**src/rtl/steer_sched.sv**
```systemverilog
// steer_sched: four-slot steering scheduler for a dual-rail (DATA/NULL) datapath.
// Grants one slot at a time. It waits for the DATA acknowledge, then for the NULL
// acknowledge, and only then moves the round-robin pointer on. A stuck handshake
// ends in a sticky error state that only init clears.
module steer_sched #(
  parameter int unsigned TMO         = 255,
  parameter bit          FIXED_ORDER = 1'b0
) (
  input  logic       clk,
  input  logic       init,
  input  logic [3:0] req,
  input  logic       steerCOMP,
  output logic [3:0] steer,
  output logic [1:0] owner,
  output logic       busy,
  output logic       err
);

  typedef enum logic [1:0] {
    IDLE  = 2'd0,
    DATA  = 2'd1,
    NULLW = 2'd2,
    ERR   = 2'd3
  } state_t;

  localparam logic [15:0] TMO_LIMIT = 16'(TMO);

  state_t      state;
  logic [1:0]  ptr;
  logic [15:0] tmo_cnt;

  logic [3:0]  req_rot;
  logic [1:0]  rr_offset;
  logic        rr_found;
  logic [1:0]  grant_idx;
  logic        grant_ok;
  logic [3:0]  grant_onehot;
  logic        tmo_hit;

  // Rotate the request vector so bit 0 is the slot the pointer currently favours.
  for (genvar gi = 0; gi < 4; gi++) begin : g_rot
    assign req_rot[gi] = req[2'(ptr + 2'(gi))];
  end

  // Find the first requester at or above the pointer (modulo 4).
  always_comb begin
    rr_found  = 1'b1;
    rr_offset = 2'd0;
    if (req_rot[0])      rr_offset = 2'd0;
    else if (req_rot[1]) rr_offset = 2'd1;
    else if (req_rot[2]) rr_offset = 2'd2;
    else if (req_rot[3]) rr_offset = 2'd3;
    else                 rr_found  = 1'b0;
  end

  // In fixed-order mode the pointer alone selects the slot and req is ignored.
  assign grant_idx = FIXED_ORDER ? ptr : 2'(ptr + rr_offset);
  assign grant_ok  = FIXED_ORDER ? 1'b1 : rr_found;

  // Decode the chosen index to the one-hot steering pattern.
  for (genvar gi = 0; gi < 4; gi++) begin : g_onehot
    assign grant_onehot[gi] = (grant_idx == 2'(gi));
  end

  // The counter holds the number of cycles already spent waiting in this phase.
  assign tmo_hit = (tmo_cnt == TMO_LIMIT);

  // Handshake state machine; all outputs are registered here.
  always_ff @(posedge clk) begin
    if (init) begin
      state   <= IDLE;
      steer   <= 4'd0;
      owner   <= 2'd0;
      ptr     <= 2'd0;
      busy    <= 1'b0;
      err     <= 1'b0;
      tmo_cnt <= 16'd0;
    end else begin
      case (state)
        IDLE: begin
          steer <= 4'd0;
          // A high steerCOMP here means the datapath still holds stale DATA.
          if (!steerCOMP && grant_ok) begin
            state   <= DATA;
            steer   <= grant_onehot;
            owner   <= grant_idx;
            busy    <= 1'b1;
            tmo_cnt <= 16'd0;
          end
        end
        DATA: begin
          // The acknowledge wins over a timeout that expires on the same edge.
          if (steerCOMP) begin
            state   <= NULLW;
            steer   <= 4'd0;
            tmo_cnt <= 16'd0;
          end else if (tmo_hit) begin
            state <= ERR;
            steer <= 4'd0;
            busy  <= 1'b0;
            err   <= 1'b1;
          end else begin
            tmo_cnt <= 16'(tmo_cnt + 16'd1);
          end
        end
        NULLW: begin
          steer <= 4'd0;
          if (!steerCOMP) begin
            state <= IDLE;
            busy  <= 1'b0;
            ptr   <= 2'(owner + 2'd1);
          end else if (tmo_hit) begin
            state <= ERR;
            busy  <= 1'b0;
            err   <= 1'b1;
          end else begin
            tmo_cnt <= 16'(tmo_cnt + 16'd1);
          end
        end
        ERR: begin
          steer <= 4'd0;
          busy  <= 1'b0;
          err   <= 1'b1;
        end
        default: begin
          state <= ERR;
          steer <= 4'd0;
          busy  <= 1'b0;
          err   <= 1'b1;
        end
      endcase
    end
  end

endmodule

```
**config.mk**
```make
export PLATFORM = ihp-sg13g2
export DESIGN_NAME = steer_sched
export DESIGN_NICKNAME = d
export VERILOG_FILES = /design/src/rtl/steer_sched.sv
export SDC_FILE = /design/constraint.sdc
export NUM_CORES = 1
export LEC_CHECK = 0
export BUFFER_PORTS_ARGS = -buffer_cell sg13g2_buf_2
export CAP_MARGIN = 40
export CORE_MARGIN = 20
export CORE_UTILIZATION = 61
export CTS_BUF_LIST = sg13g2_buf_4
export DETAILED_ROUTE_END_ITERATION = 6
export GPL_TIMING_DRIVEN = 0
export PLACE_DENSITY = 0.86
export SYNTH_ARGS = -nofsm -noshare
export SYNTH_HDL_FRONTEND = slang
export SYNTH_SLANG_ARGS = --single-unit
```
**constraint.sdc**
```tcl
create_clock -name clk -period 1.25 [get_ports clk]
set_input_delay 0.125 -clock clk [delete_from_list [all_inputs] [get_ports clk]]
set_output_delay 0.125 -clock clk [all_outputs]
set_load 0.02 [all_outputs]
```
Word level (Yosys, flattened, before mapping)
Index checks and enable logic that the tools add are counted.
- bits in registers: 28
- latch bits: 0
- RAM bits: 0
- memory bits (read-only): 0
- input bits: 7
- output and inout port bits: 8
- word-level logic and storage cells: 81
- memories: 0
- add/subtract/negate cells: 6
- $mul: 0
- div/mod/pow operators: 0
- $lt $le $gt $ge: 4
- eq/ne operators: 11
- shift operators: 0
- mux-type cells: 39
- bitwise gates (word level): 1
- reduce and logical (&&, ||, !) cells: 13
- operators with widths (kind ; number):
    $mux 16 ; 4
    $pmux 16 s3 ; 1
    $add 16x1->16 const B ; 1
    $eq 16x8->1 const B ; 1
    $mux 2 ; 8
    $mux 1 ; 15
    $lt 2x3->1 const B ; 4
    $mux 4 ; 3
    $pmux 4 s3 ; 1
    $bmux 1 s2 ; 4
    $eq 2x2->1 const B ; 4
    $reduce_and 2->1 ; 4
    $ne 2x2->1 const B ; 3
    $pmux 2 s3 ; 1
    $reduce_and 3->1 ; 2
    $reduce_bool 3->1 ; 2
    $add 2x1->2 const B ; 2
    $add 2x2->2 const B ; 2
    $eq 2x1->1 const B ; 2
    $logic_not 2->1 ; 2
    $pmux 1 s4 ; 1
    $ne 3x3->1 const B ; 1
    $pmux 1 s3 ; 1
    $add 2x2->2 ; 1
    other kinds (4) ; 4

Logic depth before layout (Yosys ltp)
Gate-level depths: netlist of run 1.
- depth after elaboration: 11
- gate-level depth with buffers: 8
- gate-level depth less buffers: 5

Worst setup path after synthesis of run 1
OpenSTA, ideal clock, no wires.
- kind: reg-to-reg
- start point: register tmo_cnt[1]
- end point: register tmo_cnt[6]
- setup time: 0.118 ns
- arrival: 0.912 ns
- data required time: 1.132 ns
- setup slack: 0.220 ns
- cell stages (with the launch flop): 6
- buffers on the path: 0
- clock period less this slack: 1.030 ns
- cells stage by stage: dfrbpq_1 > and4_2 > nand2_2 > nor3_1 > mux2_1 > nor2b_1
- longest elaborated chain between the ends: 4
- elaborated cells on any way between the ends: 6
- classes of those cells: add/sub (1); eq/ne (1); mux (4)
- RTL lines (what ; RTL line ; text):
    start, declared ; 30 ; logic [15:0] tmo_cnt;
    start signal, assigned ; 103 ; tmo_cnt <= 16'(tmo_cnt + 16'd1);
    start signal, assigned ; 117 ; tmo_cnt <= 16'(tmo_cnt + 16'd1);
    $add 16x1->16 / $eq 16x8->1 (equally long branches) ; 103, 117, 66 ;
    $mux 16 * ; 97, 112 ;
    $mux 16 (on tied branches) ; 108, 93 ;
    $pmux 16 s3 * ; 79 ; case (state)
Every way passes the cells marked *; elsewhere a longest branch is shown, timed or not. The select of a mux whose other input is x is not followed.
A chain may end at the register's enable or synchronous reset.

Worst setup path after layout of run 1
- start point: register state[0]
- end point: register tmo_cnt[6]
- longest elaborated chain between the ends: 3
- elaborated cells on any way between the ends: 8
- classes of those cells: eq/ne (4); mux (1); reduce/logical (3)
- RTL lines (what ; RTL line ; text):
    start, declared ; 28 ; state_t state;
    start signal, assigned ; 71 ; state <= IDLE;
    start signal, assigned ; 84 ; state <= DATA;
    start signal, assigned ; 94 ; state <= NULLW;
    $eq 2x2->1 (tied with other cells) ; 79 ;
    $ne 2x2->1 (no source line) / $reduce_bool 3->1 (equally long branches) ; - ;
    $reduce_and 3->1 (no source line) ; - ;
Parallel ways exist; a longest one is shown, timed or not.

==> metrics.md, run 1 <==
| Metric | Value |
|---|---|
| Final period utilization | 0.989 |
| Most frequent cells in the layout | dfrbpq_1, tiehi, nor2_1 |
| Max-slew violations | 0 |
| Tap cells | 0 |
| Cell area after synthesis | 3200 µm² |
| Crit start category | flip-flop |
| CP peak stage delay | 190 ps |
| Count of different cell masters after synthesis | 37 |
| Root buf cell | buf_4 |
| Fin. Hold Viols | 0 |
| Tmin final | 1240 ps |
| Post-Synthesis Cells | 198 |
| Buf/Inv on CP | 4 |
| Crit Reg-Reg Startpoint | state[0]$_SDFFE_PP0P_ |
| Placed insts | 246 |
| FP Rows | 18 |
| CTS Buf Count | 5 |
| Avg Cell Area, Syn | 16.2 µm² |
| Final net count | 266 |
| Metal3 routed wirelength | 2330 µm |
| Initial DRT Pass Iterations | 4 |
| Start point of the worst min-delay path | init |
| Setup Skew | 10.0 ps |
| RR Endpoint | tmo_cnt[6]$_SDFFE_PP0P_ |
| Family with the most delay on the worst path | buffers and inverters |
| Dpl hpwl | 3920 µm |
| Synth area leaders | dfrbpq_1, a21oi_1, nor4_2 |
| Slew margin rel. | 0.877 |
| Max Used Layer | Metal4 |
| First-pass GRT wire length | 8330 µm |
| Area grow syn2layout | 16.8% |
| Die Area | 12600 µm² |
| Buffers on Ports | 11 |
| Die W | 112 µm |
| Diode count | 0 |
| Slowest-stage cell, CP | mux2_1 |
| Critical path endpoint category | flip-flop |
| DRT Metal2 WL | 2760 µm |
| YS warnings | 1 |
| Largest net degree at the start of global routing | 9 |
| Max-fanout violation count | 0 |
| Run status | finished clean |
| Initial Util | 0.653 |
| Worst r2r path cells | 9 |
| Highest clock rate | 809 MHz |
| Layout Cells excl Fill | 257 |
| H-tree depth | 2 |
| Area of the core | 4900 µm² |
| Clk sinks | 28 |
| Critical path type | reg -> reg |
| Metal4 Wirelength | 70 µm |
| Worst-Skew Late Latency | 200 ps |
| Via count | 1475 |
| All-Layer GR Usage | 0.0581 |
| Placed cell areas | 3570 µm² |
| Post-Route WL | 5160 µm |
| Routability cong. | 0.473 |
| Slew at the pin closest to its max-slew limit | 308 ps |
| Arr. time, crit path | 1320 ps |
| CP Max Fanout | 8 |
| Routed len/inst | 20.1 µm |
| Die height | 112 µm |
| FF+latch count, synth | 28 |
| Worst Hold End | state[0]$_SDFFE_PP0P_ |
| Setup TNS | 0 ps |
| Clock transition at path regs | 50 ps |
| Synth top area share | 0.429 |
| Final setup violation count | 0 |
| Remaining antenna violation count | 0 |
| Proportion of layout cells with a drive suffix above 1 | 0.187 |
| Tightest Hold Check Type | in -> reg |
| CTS tree | done |
| Count of hold buffers inserted by post-cts repair | 0 |
| Leakage power figure | 93.3 nW |
| Initial antenna violation count | 0 |
| P per Cell Area | 470 nW/µm² |
| Clock buffer depth | 2 |
| Most used cell along the critical path | buf_4 |
| Hold Path Stages | 2 |
| Vias in the first global route | 1498 |
| # IOs | 15 |
| CP Cell Sequence | buf_4, buf_4, a21o_2, a22oi_1, buf_4, buf_2, nor3_1, mux2_1, nor2b_1 |
| Peak VDD IR | 7.26 mV |
| Detailed Route Iter0 Violations | 83 |
| Worst hold slack | 78.9 ps |
| Worst EP required | 1330 ps |
| R2r setup slk | 10 ps |
| Post-route cell area | 3740 µm² |
| Vias per inst | 5.74 |
| Yosys top cell by area | dfrbpq_1 |
| Sequential area share after synthesis | 0.429 |
| Drt drc | 0 |
| Max Cap Violations | 0 |
| Grt ovf | 0 |
==> report_power, final <==
part | total (W) | switching [W] | internal, W
registers | 0.00124 | 0.00000936 | 0.00123
logic | 0.000186 | 0.0000980 | 0.0000875
clock network | 0.000332 | 0.000184 | 0.000148
total | 0.00176 | 0.000291 | 0.00146
==> flip-flops by register name, summed over array words and instances, names as in the netlist <==
name	count
tmo_cnt	16
steer	4
state	2
ptr	2
err	1
owner	2
busy	1
==> synth_stat cells <==
cell / instances
a21o_1: 2
a21o_2: 1
a21oi_1: 17
a221oi_1: 4
a22oi_1: 2
and2_1: 4
and3_1: 1
and4_1: 4
and4_2: 1
buf_1: 2
buf_16: 2
buf_2: 1
buf_4: 4
buf_8: 2
dfrbpq_1: 28
inv_1: 12
mux2_1: 2
nand2_1: 13
nand2_2: 1
nand2b_1: 5
nand2b_2: 1
nand3_1: 7
nand3b_1: 2
nand4_1: 4
nor2_1: 19
nor2_2: 2
nor2b_1: 7
nor3_1: 10
nor3_2: 1
nor4_1: 4
nor4_2: 7
o21ai_1: 13
or2_1: 2
or2_2: 1
or4_1: 1
tiehi: 1
xnor2_1: 8
==> per-layer routing <==
| layer | GRT usage | up-vias |
|---|---|---|
| Metal1 | - | 811 |
| Metal2 | 0.142 | 648 |
| Metal3 | 0.0961 | 16 |
| Metal4 | 0 | 0 |
| Metal5 | 0 | - |
==> worst register-to-register path, stage by stage (launching register included) <==
cell,delay [ps]
dfrbpq_1,180
buf_4,90
buf_4,110
a21o_2,80
a22oi_1,60
buf_4,100
buf_2,110
nor3_1,150
mux2_1,190
nor2b_1,70
==> metrics by stage <==
step | utilization | total power (W) | worst slack [ps]
3_3_place_gp | 0.713 | 0.00141 | 98.3
5_1_grt | 0.763 | 0.00181 | -49.9
3_5_place_dp | 0.728 | 0.00142 | -221
6_report | 0.763 | 0.00176 | 14.0
2_1_floorplan | - | 0.00138 | 220
4_1_cts | 0.750 | 0.00175 | -7.70
==> area by class of cell <==
| class | instances | area [µm²] |
|---|---|---|
| timing repair buffer | 27 | 247 |
| inverter | 12 | 65.3 |
| sequential | 28 | 1370 |
| clock buffer | 5 | 72.6 |
| buffer | 11 | 220 |
| tie | 28 | 203 |
| multi-input combinational | 146 | 1560 |
| fill | 213 | 1160 |
==> worst max-delay path by stage <==
stage	from	endpoint	slack [ps]	depth (start not counted)
after floorplan	tmo_cnt[1]$_SDFFE_PP0P_	tmo_cnt[6]$_SDFFE_PP0P_	220	5
final	state[0]$_SDFFE_PP0P_	tmo_cnt[6]$_SDFFE_PP0P_	10	9
after CTS	state[0]$_SDFFE_PP0P_	tmo_cnt[14]$_SDFFE_PP0P_	-8	10
after global routing	state[0]$_SDFFE_PP0P_	tmo_cnt[6]$_SDFFE_PP0P_	-50	9
after global placement	tmo_cnt[12]$_SDFFE_PP0P_	tmo_cnt[1]$_SDFFE_PP0P_	100	5
after detailed placement	req[0]	tmo_cnt[14]$_SDFFE_PP0P_	-220	10
==> logic make-up (layout without fill, tap and decap cells) <==
| group | count (synthesis) | after routing | synth area share |
|---|---|---|---|
| simple gates | 97 | 97 | 0.310 |
| compound gates | 39 | 39 | 0.122 |
| flops | 28 | 28 | 0.429 |
| buf+inv | 23 | 55 | 0.0891 |
| xor+xnor | 8 | 8 | 0.0363 |
| mux | 2 | 2 | 0.0113 |
| other cells | 1 | 28 | 0.00227 |
==> what timing repair did <==
item | in CTS | in global routing
hold endpoints to repair | 0 | 0
setup endpoints to repair | 12 | 15
pin swaps | 1 | 7
resized for setup | 3 | 7
gates cloned | 0 | 0
setup buffers | 3 | 3
Power figures use the tool's default switching activity.
==> run 2: changes to the inputs <==
--- a/config.mk
+++ b/config.mk
@@ -7,12 +7,13 @@
 export LEC_CHECK = 0
 export BUFFER_PORTS_ARGS = -buffer_cell sg13g2_buf_2
 export CAP_MARGIN = 40
+export CORE_ASPECT_RATIO = 0.6
 export CORE_MARGIN = 20
-export CORE_UTILIZATION = 61
+export CORE_UTILIZATION = 44
 export CTS_BUF_LIST = sg13g2_buf_4
 export DETAILED_ROUTE_END_ITERATION = 6
 export GPL_TIMING_DRIVEN = 0
-export PLACE_DENSITY = 0.86
+export PLACE_DENSITY = 0.66
 export SYNTH_ARGS = -nofsm -noshare
 export SYNTH_HDL_FRONTEND = slang
 export SYNTH_SLANG_ARGS = --single-unit
==> metrics.md, run 2 (synthesized netlist as in run 1, its figures left out) <==
| Metric | Value |
|---|---|
| Area of the multi-input gates | 1550 µm² (-0.23%) |
| Final period utilization | 0.945 (-0.0438) |
| Clock transition at path regs | 50 ps (about the same) |
| RSZ-0062 raised after global routing | yes |
| Largest register FFs | 16 (unchanged) |
| H-tree depth | 2 (unchanged) |
| Worst-Skew Late Latency | 200 ps (about the same) |
| Top Registers | tmo_cnt: 16 flops, steer: 4 flops |
| Initial Util | 0.483 (-0.170) |
| FF+latch area | 1370 µm² (+0.13%) |
| FP Rows | 16 (-2) |
| Grt ovf | 0 (unchanged) |
| Clock buffer depth | 2 (unchanged) |
| Post-Route WL | 5620 µm (+8.8%) |
| Critical path endpoint category | flip-flop |
| Proportion of layout cells with a drive suffix above 1 | 0.190 (+0.00315) |
| CP Max Fanout | 8 (unchanged) |
| Diode count | 0 (unchanged) |
| CTS Buf Count | 5 (unchanged) |
| Max-fanout violation count | 0 (unchanged) |
| Clk sinks | 28 (unchanged) |
| Area of the core | 6620 µm² (+35%) |
| Detailed Route Iter0 Violations | 54 (-35%) |
| Tap cells | 0 (unchanged) |
| Placed insts | 246 (unchanged) |
| Tightest Hold Check Type | in -> reg |
| Max Cap Violations | 0 (unchanged) |
| Worst r2r path cells | 10 (+1) |
| Fin util | 0.568 (-0.194) |
| Drt drc | 0 (unchanged) |
| Routed len/inst | 21.8 µm (+8.3%) |
| Dpl hpwl | 4310 µm (+10%) |
| Largest register by flop count | tmo_cnt |
| Tot Pwr | 0.00176 W (+0.39%) |
| Slew at the pin closest to its max-slew limit | 255 ps (-52.6 ps) |
| Final setup violation count | 0 (unchanged) |
| Largest net degree at the start of global routing | 9 (unchanged) |
| Most common cell after layout, fill and taps aside | tiehi |
| Arr. time, crit path | 1260 ps (-60 ps) |
| Die Area | 15900 µm² (+26%) |
| Vias per inst | 5.91 (+3.1%) |
| Die height | 106 µm (-5.7%) |
| Initial DRT Pass Iterations | 5 (+1) |
| Final net count | 267 (+0.38%) |
| Initial antenna violation count | 0 (unchanged) |
| Most frequent cells in the layout | tiehi, dfrbpq_1, nor2_1 |
| All-Layer GR Usage | 0.0514 (-0.00668) |
| Slew margin rel. | 0.898 (+0.0210) |
| Layout Cells excl Fill | 258 (+0.39%) |
| Die W | 150 µm (+34%) |
| # IOs | 15 (unchanged) |
| Via count | 1526 (+3.5%) |
| Setup Skew | 4.92 ps (-5.11 ps) |
| Root buf cell | buf_4 |
| Leakage power figure | 192 nW (+110%) |
| First-pass GRT wire length | 9110 µm (+9.3%) |
| Fin. Hold Viols | 0 (unchanged) |
| Buffers on Ports | 11 (unchanged) |
| Worst EP required | 1330 ps (about the same) |
| Critical path type | reg -> reg |
| Vias in the first global route | 1603 (+7.0%) |
| CTS tree | done |
| Fillers | 379 (+78%) |
| Hold Path Stages | 2 (unchanged) |
| Remaining antenna violation count | 0 (unchanged) |
| Area grow syn2layout | 17.6% |
| Highest clock rate | 847 MHz (+4.6%) |
| Peak VDD IR | 8.72 mV (+20%) |
| Routability cong. | 0.480 (+1.5%) |
| P per Cell Area | 469 nW/µm² (-0.29%) |
| Crit start category | flip-flop |
| Max-slew violations | 0 (unchanged) |
| Run status | finished clean |
| Tmin final | 1180 ps (-54.7 ps) |
[run 2: final timing paths]
| check | startpoint | endpoint | slack, ps |
|---|---|---|---|
| hold reg to reg | steer[2]$_SDFFE_PP0P_ | steer[2]$_SDFFE_PP0P_ | 300 |
| setup / recovery | state[0]$_SDFFE_PP0P_ | tmo_cnt[15]$_SDFFE_PP0P_ | 70 |
| hold / removal | init | state[0]$_SDFFE_PP0P_ | 80 |
| setup reg to reg | state[0]$_SDFFE_PP0P_ | tmo_cnt[15]$_SDFFE_PP0P_ | 70 |
[run 2: area by class of cell]
| cell class | instances | share of cell area |
|---|---|---|
| buffer | 11 | 0.0584 |
| clock buffer | 5 | 0.0193 |
| inverter | 12 | 0.0174 |
| multi-input combinational | 146 | 0.413 |
| sequential | 28 | 0.365 |
| tie | 28 | 0.0540 |
| timing repair buffer | 28 | 0.0728 |
[run 2: per-stage QoR]
| step | cell area [µm²] | setup slack [ps] | setup TNS [ps] | hold WS, ps |
|---|---|---|---|---|
| 2_1_floorplan | 3390 | 220 | 0 | 181 |
| 4_1_cts | 3700 | 13.4 | 0 | 70.9 |
| 3_3_place_gp | 3490 | -16.1 | -16.1 | 277 |
| 3_5_place_dp | 3570 | -209 | -2230 | 284 |
| 6_report | 3760 | 68.7 | 0 | 75.7 |
| 5_1_grt | 3760 | -12.2 | -27.7 | 65.8 |
[run 2: report_power, final]
group,switching [W],total [W],internal (W)
Clock,0.000184,0.000332,0.000148
Combinational,0.000100,0.000192,0.0000918
Sequential,0.00000939,0.00124,0.00123
[run 2: metal layers]
| layer | vias to the layer above | wire length, µm | GRT usage |
|---|---|---|---|
| Metal1 | 809 | - | - |
| Metal5 | - | 1 | 0 |
| Metal2 | 684 | 2370 | 0.101 |
| Metal4 | 2 | 133 | 0 |
| Metal3 | 31 | 3110 | 0.104 |
[run 2: worst max-delay path, cell delays in order, from the launching register on]
cell,delay [ps]
dfrbpq_1,190
buf_4,90
buf_8,80
a21o_2,70
a22oi_1,50
buf_4,100
buf_16,80
buf_8,80
nor4_2,150
xnor2_1,120
nor2_1,40
[run 2: timing repair]
action	4_1_cts	5_1_grt
setup buffers	4	3
hold buffers	0	0
gates resized for setup	5	8
setup endpoints to repair	14	21
pin swaps	3	4
hold endpoints to repair	0	0
==> run 3: changes to the inputs <==
--- a/config.mk
+++ b/config.mk
@@ -14,6 +14,7 @@
 export DETAILED_ROUTE_END_ITERATION = 6
 export GPL_TIMING_DRIVEN = 0
 export PLACE_DENSITY = 0.66
+export SETUP_SLACK_MARGIN = 0.1
 export SYNTH_ARGS = -nofsm -noshare
 export SYNTH_HDL_FRONTEND = slang
 export SYNTH_SLANG_ARGS = --single-unit
==> metrics.md, run 3 (synthesized netlist as in run 1, its figures left out) <==
| Metric | Value |
|---|---|
| Run status | finished clean |
| Arr. time, crit path | 1230 ps (-30 ps) |
| CP peak stage delay | 200 ps (about the same) |
| Post-Route WL | 6060 µm (+7.9%) |
| Routability cong. | 0.480 (unchanged) |
| First-pass GRT wire length | 9370 µm (+2.9%) |
| Highest clock rate | 874 MHz (+3.2%) |
| Area grow syn2layout | 23.5% |
| CP Max Fanout | 8 (unchanged) |
| Max-fanout violation count | 0 (unchanged) |
| Detailed Route Iter0 Violations | 87 (+61%) |
| Initial DRT Pass Iterations | 4 (-1) |
| Worst-Skew Late Latency | 200 ps (about the same) |
| Buf/Inv on CP | 5 (unchanged) |
| Vias per inst | 5.92 (about the same) |
| Largest net degree at the start of global routing | 9 (unchanged) |
| Crit start category | flip-flop |
| Max Cap Violations | 0 (unchanged) |
| Tightest Hold Check Type | in -> reg |
| Clock buffer depth | 2 (unchanged) |
| Final setup violation count | 0 (unchanged) |
| Fin. Hold Viols | 0 (unchanged) |
| Critical path type | reg -> reg |
| Leakage power figure | 184 nW (-4.1%) |
| Family with the most delay on the worst path | buffers and inverters |
| Tap cells | 0 (unchanged) |
| Dpl hpwl | 4310 µm (unchanged) |
| Vias in the first global route | 1617 (+0.87%) |
| Clk sinks | 28 (unchanged) |
| Routed len/inst | 22.7 µm (+4.3%) |
| Worst EP required | 1330 ps (about the same) |
| P per Cell Area | 455 nW/µm² (-2.9%) |
| Die W | 150 µm (unchanged) |
| Proportion of layout cells with a drive suffix above 1 | 0.236 (+0.0460) |
| Clock transition at path regs | 50 ps (about the same) |
| Slew at the pin closest to its max-slew limit | 258 ps (+2.44 ps) |
| Slowest-stage cell, CP | dfrbpq_2 |
| Fin worst setup slack | 105 ps (+36.7 ps) |
| Peak VDD IR | 5.88 mV (-33%) |
| Final net count | 276 (+3.4%) |
| CTS tree | done |
| Critical path endpoint category | flip-flop |
| Die height | 106 µm (unchanged) |
| Largest register FFs | 16 (unchanged) |
| Grt ovf | 0 (unchanged) |
| Worst hold slack | 80.0 ps (+4.35 ps) |
| Slew margin rel. | 0.897 (-0.000974) |
| Remaining antenna violation count | 0 (unchanged) |
| Die Area | 15900 µm² (unchanged) |
| Max-slew violations | 0 (unchanged) |
| CTS Buf Count | 5 (unchanged) |
| Drt drc | 0 (unchanged) |
| Top Registers | tmo_cnt: 16 flops, steer: 4 flops |
| Fin util | 0.597 (+0.0285) |
| Initial antenna violation count | 0 (unchanged) |
| Most used cell along the critical path | buf_16 |
| RSZ-0062 raised after global routing | yes |
| Setup TNS | 0 ps (unchanged) |
| FP Rows | 16 (unchanged) |
| Via count | 1580 (+3.5%) |
| Setup Skew | 6.03 ps (+1.11 ps) |
| Fillers | 369 (-2.6%) |
| # IOs | 15 (unchanged) |
| Area of the core | 6620 µm² (unchanged) |
| Root buf cell | buf_4 |
| H-tree depth | 2 (unchanged) |
| Most frequent cells in the layout | tiehi, dfrbpq_1, buf_1 |
| Largest register by flop count | tmo_cnt |
| Pre-CTS WS | -209 ps (unchanged) |
| CP Cell Sequence | buf_8, buf_16, a21o_2, a22oi_1, buf_4, buf_16, buf_16, nor4_2, xnor2_1, nor2_1 |
| Diode count | 0 (unchanged) |
| Buffers on Ports | 11 (unchanged) |
| Most common cell after layout, fill and taps aside | tiehi |
| All-Layer GR Usage | 0.0529 (+0.00154) |
| Initial Util | 0.483 (unchanged) |
| Tmin final | 1140 ps (-36.7 ps) |
| Final period utilization | 0.916 (-0.0293) |
[run 3: changes by cell type in the layout (fill, tap and decap cells not counted), moves of 2 or more]
| cell | delta |
|---|---|
| nor3_1 | -2 |
| dfrbpq_1 | -4 |
| buf_16 | +2 |
| buf_1 | +6 |
| buf_4 | -3 |
| a21oi_1 | -2 |
| dfrbpq_2 | +4 |
| buf_2 | +3 |
| a21oi_2 | +2 |
| nor3_2 | +2 |
[run 3: final cells by class]
class                      count  area [µm²]  area share
multi-input combinational    146        1590       0.403
sequential                    28        1380       0.350
timing repair buffer          37         405       0.102
buffer                        11         230      0.0583
tie                           28         203      0.0514
clock buffer                   5        72.6      0.0184
inverter                      12        65.3      0.0165
[run 3: per-layer routing]
layer,wire (µm),share of wire,track usage
Metal5,13,0.0021,0
Metal4,135,0.022,0
Metal3,3150,0.52,0.104
Metal2,2770,0.46,0.108
[run 3: through the flow]
stage / cell area, µm² / cells / power [W]
detailed placement: 3570 / 246 / 0.00143
CTS: 3790 / 259 / 0.00178
global route: 3950 / 267 / 0.00185
global placement: 3490 / 236 / 0.00142
floorplan: 3390 / 225 / 0.00138
finish: 3950 / 267 / 0.00180
[run 3: power by group]
group	internal [W]	switching, W
Combinational	0.000110	0.000110
Clock	0.000148	0.000189
Sequential	0.00123	0.00000985
Total	0.00149	0.000308
[run 3: path summary, 6_finish.rpt]
path / cells past startpoint / end / slack [ps] / startpoint
worst max-delay path: 10 / tmo_cnt[9]$_SDFFE_PP0P_ / 110 / state[0]$_SDFFE_PP0P_
worst min-delay path: 2 / state[0]$_SDFFE_PP0P_ / 80 / init
worst max register to register: 10 / tmo_cnt[9]$_SDFFE_PP0P_ / 110 / state[0]$_SDFFE_PP0P_
worst min register to register: 2 / steer[2]$_SDFFE_PP0P_ / 300 / steer[2]$_SDFFE_PP0P_
[run 3: what timing repair did]
| item | CTS | global route |
|---|---|---|
| pin swaps | 6 | 19 |
| endpoints found under the setup margin | 23 | 24 |
| setup buffers | 8 | 8 |
| hold buffers | 0 | 0 |
| resized for setup | 14 | 18 |
[run 3: worst reg2reg max path, stage delays in order (launching register included)]
cell and delay (ps):
dfrbpq_2 200, buf_8 70, buf_16 60, a21o_2 70, a22oi_1 60, buf_4 110
buf_16 80, buf_16 70, nor4_2 140, xnor2_1 120, nor2_1 50
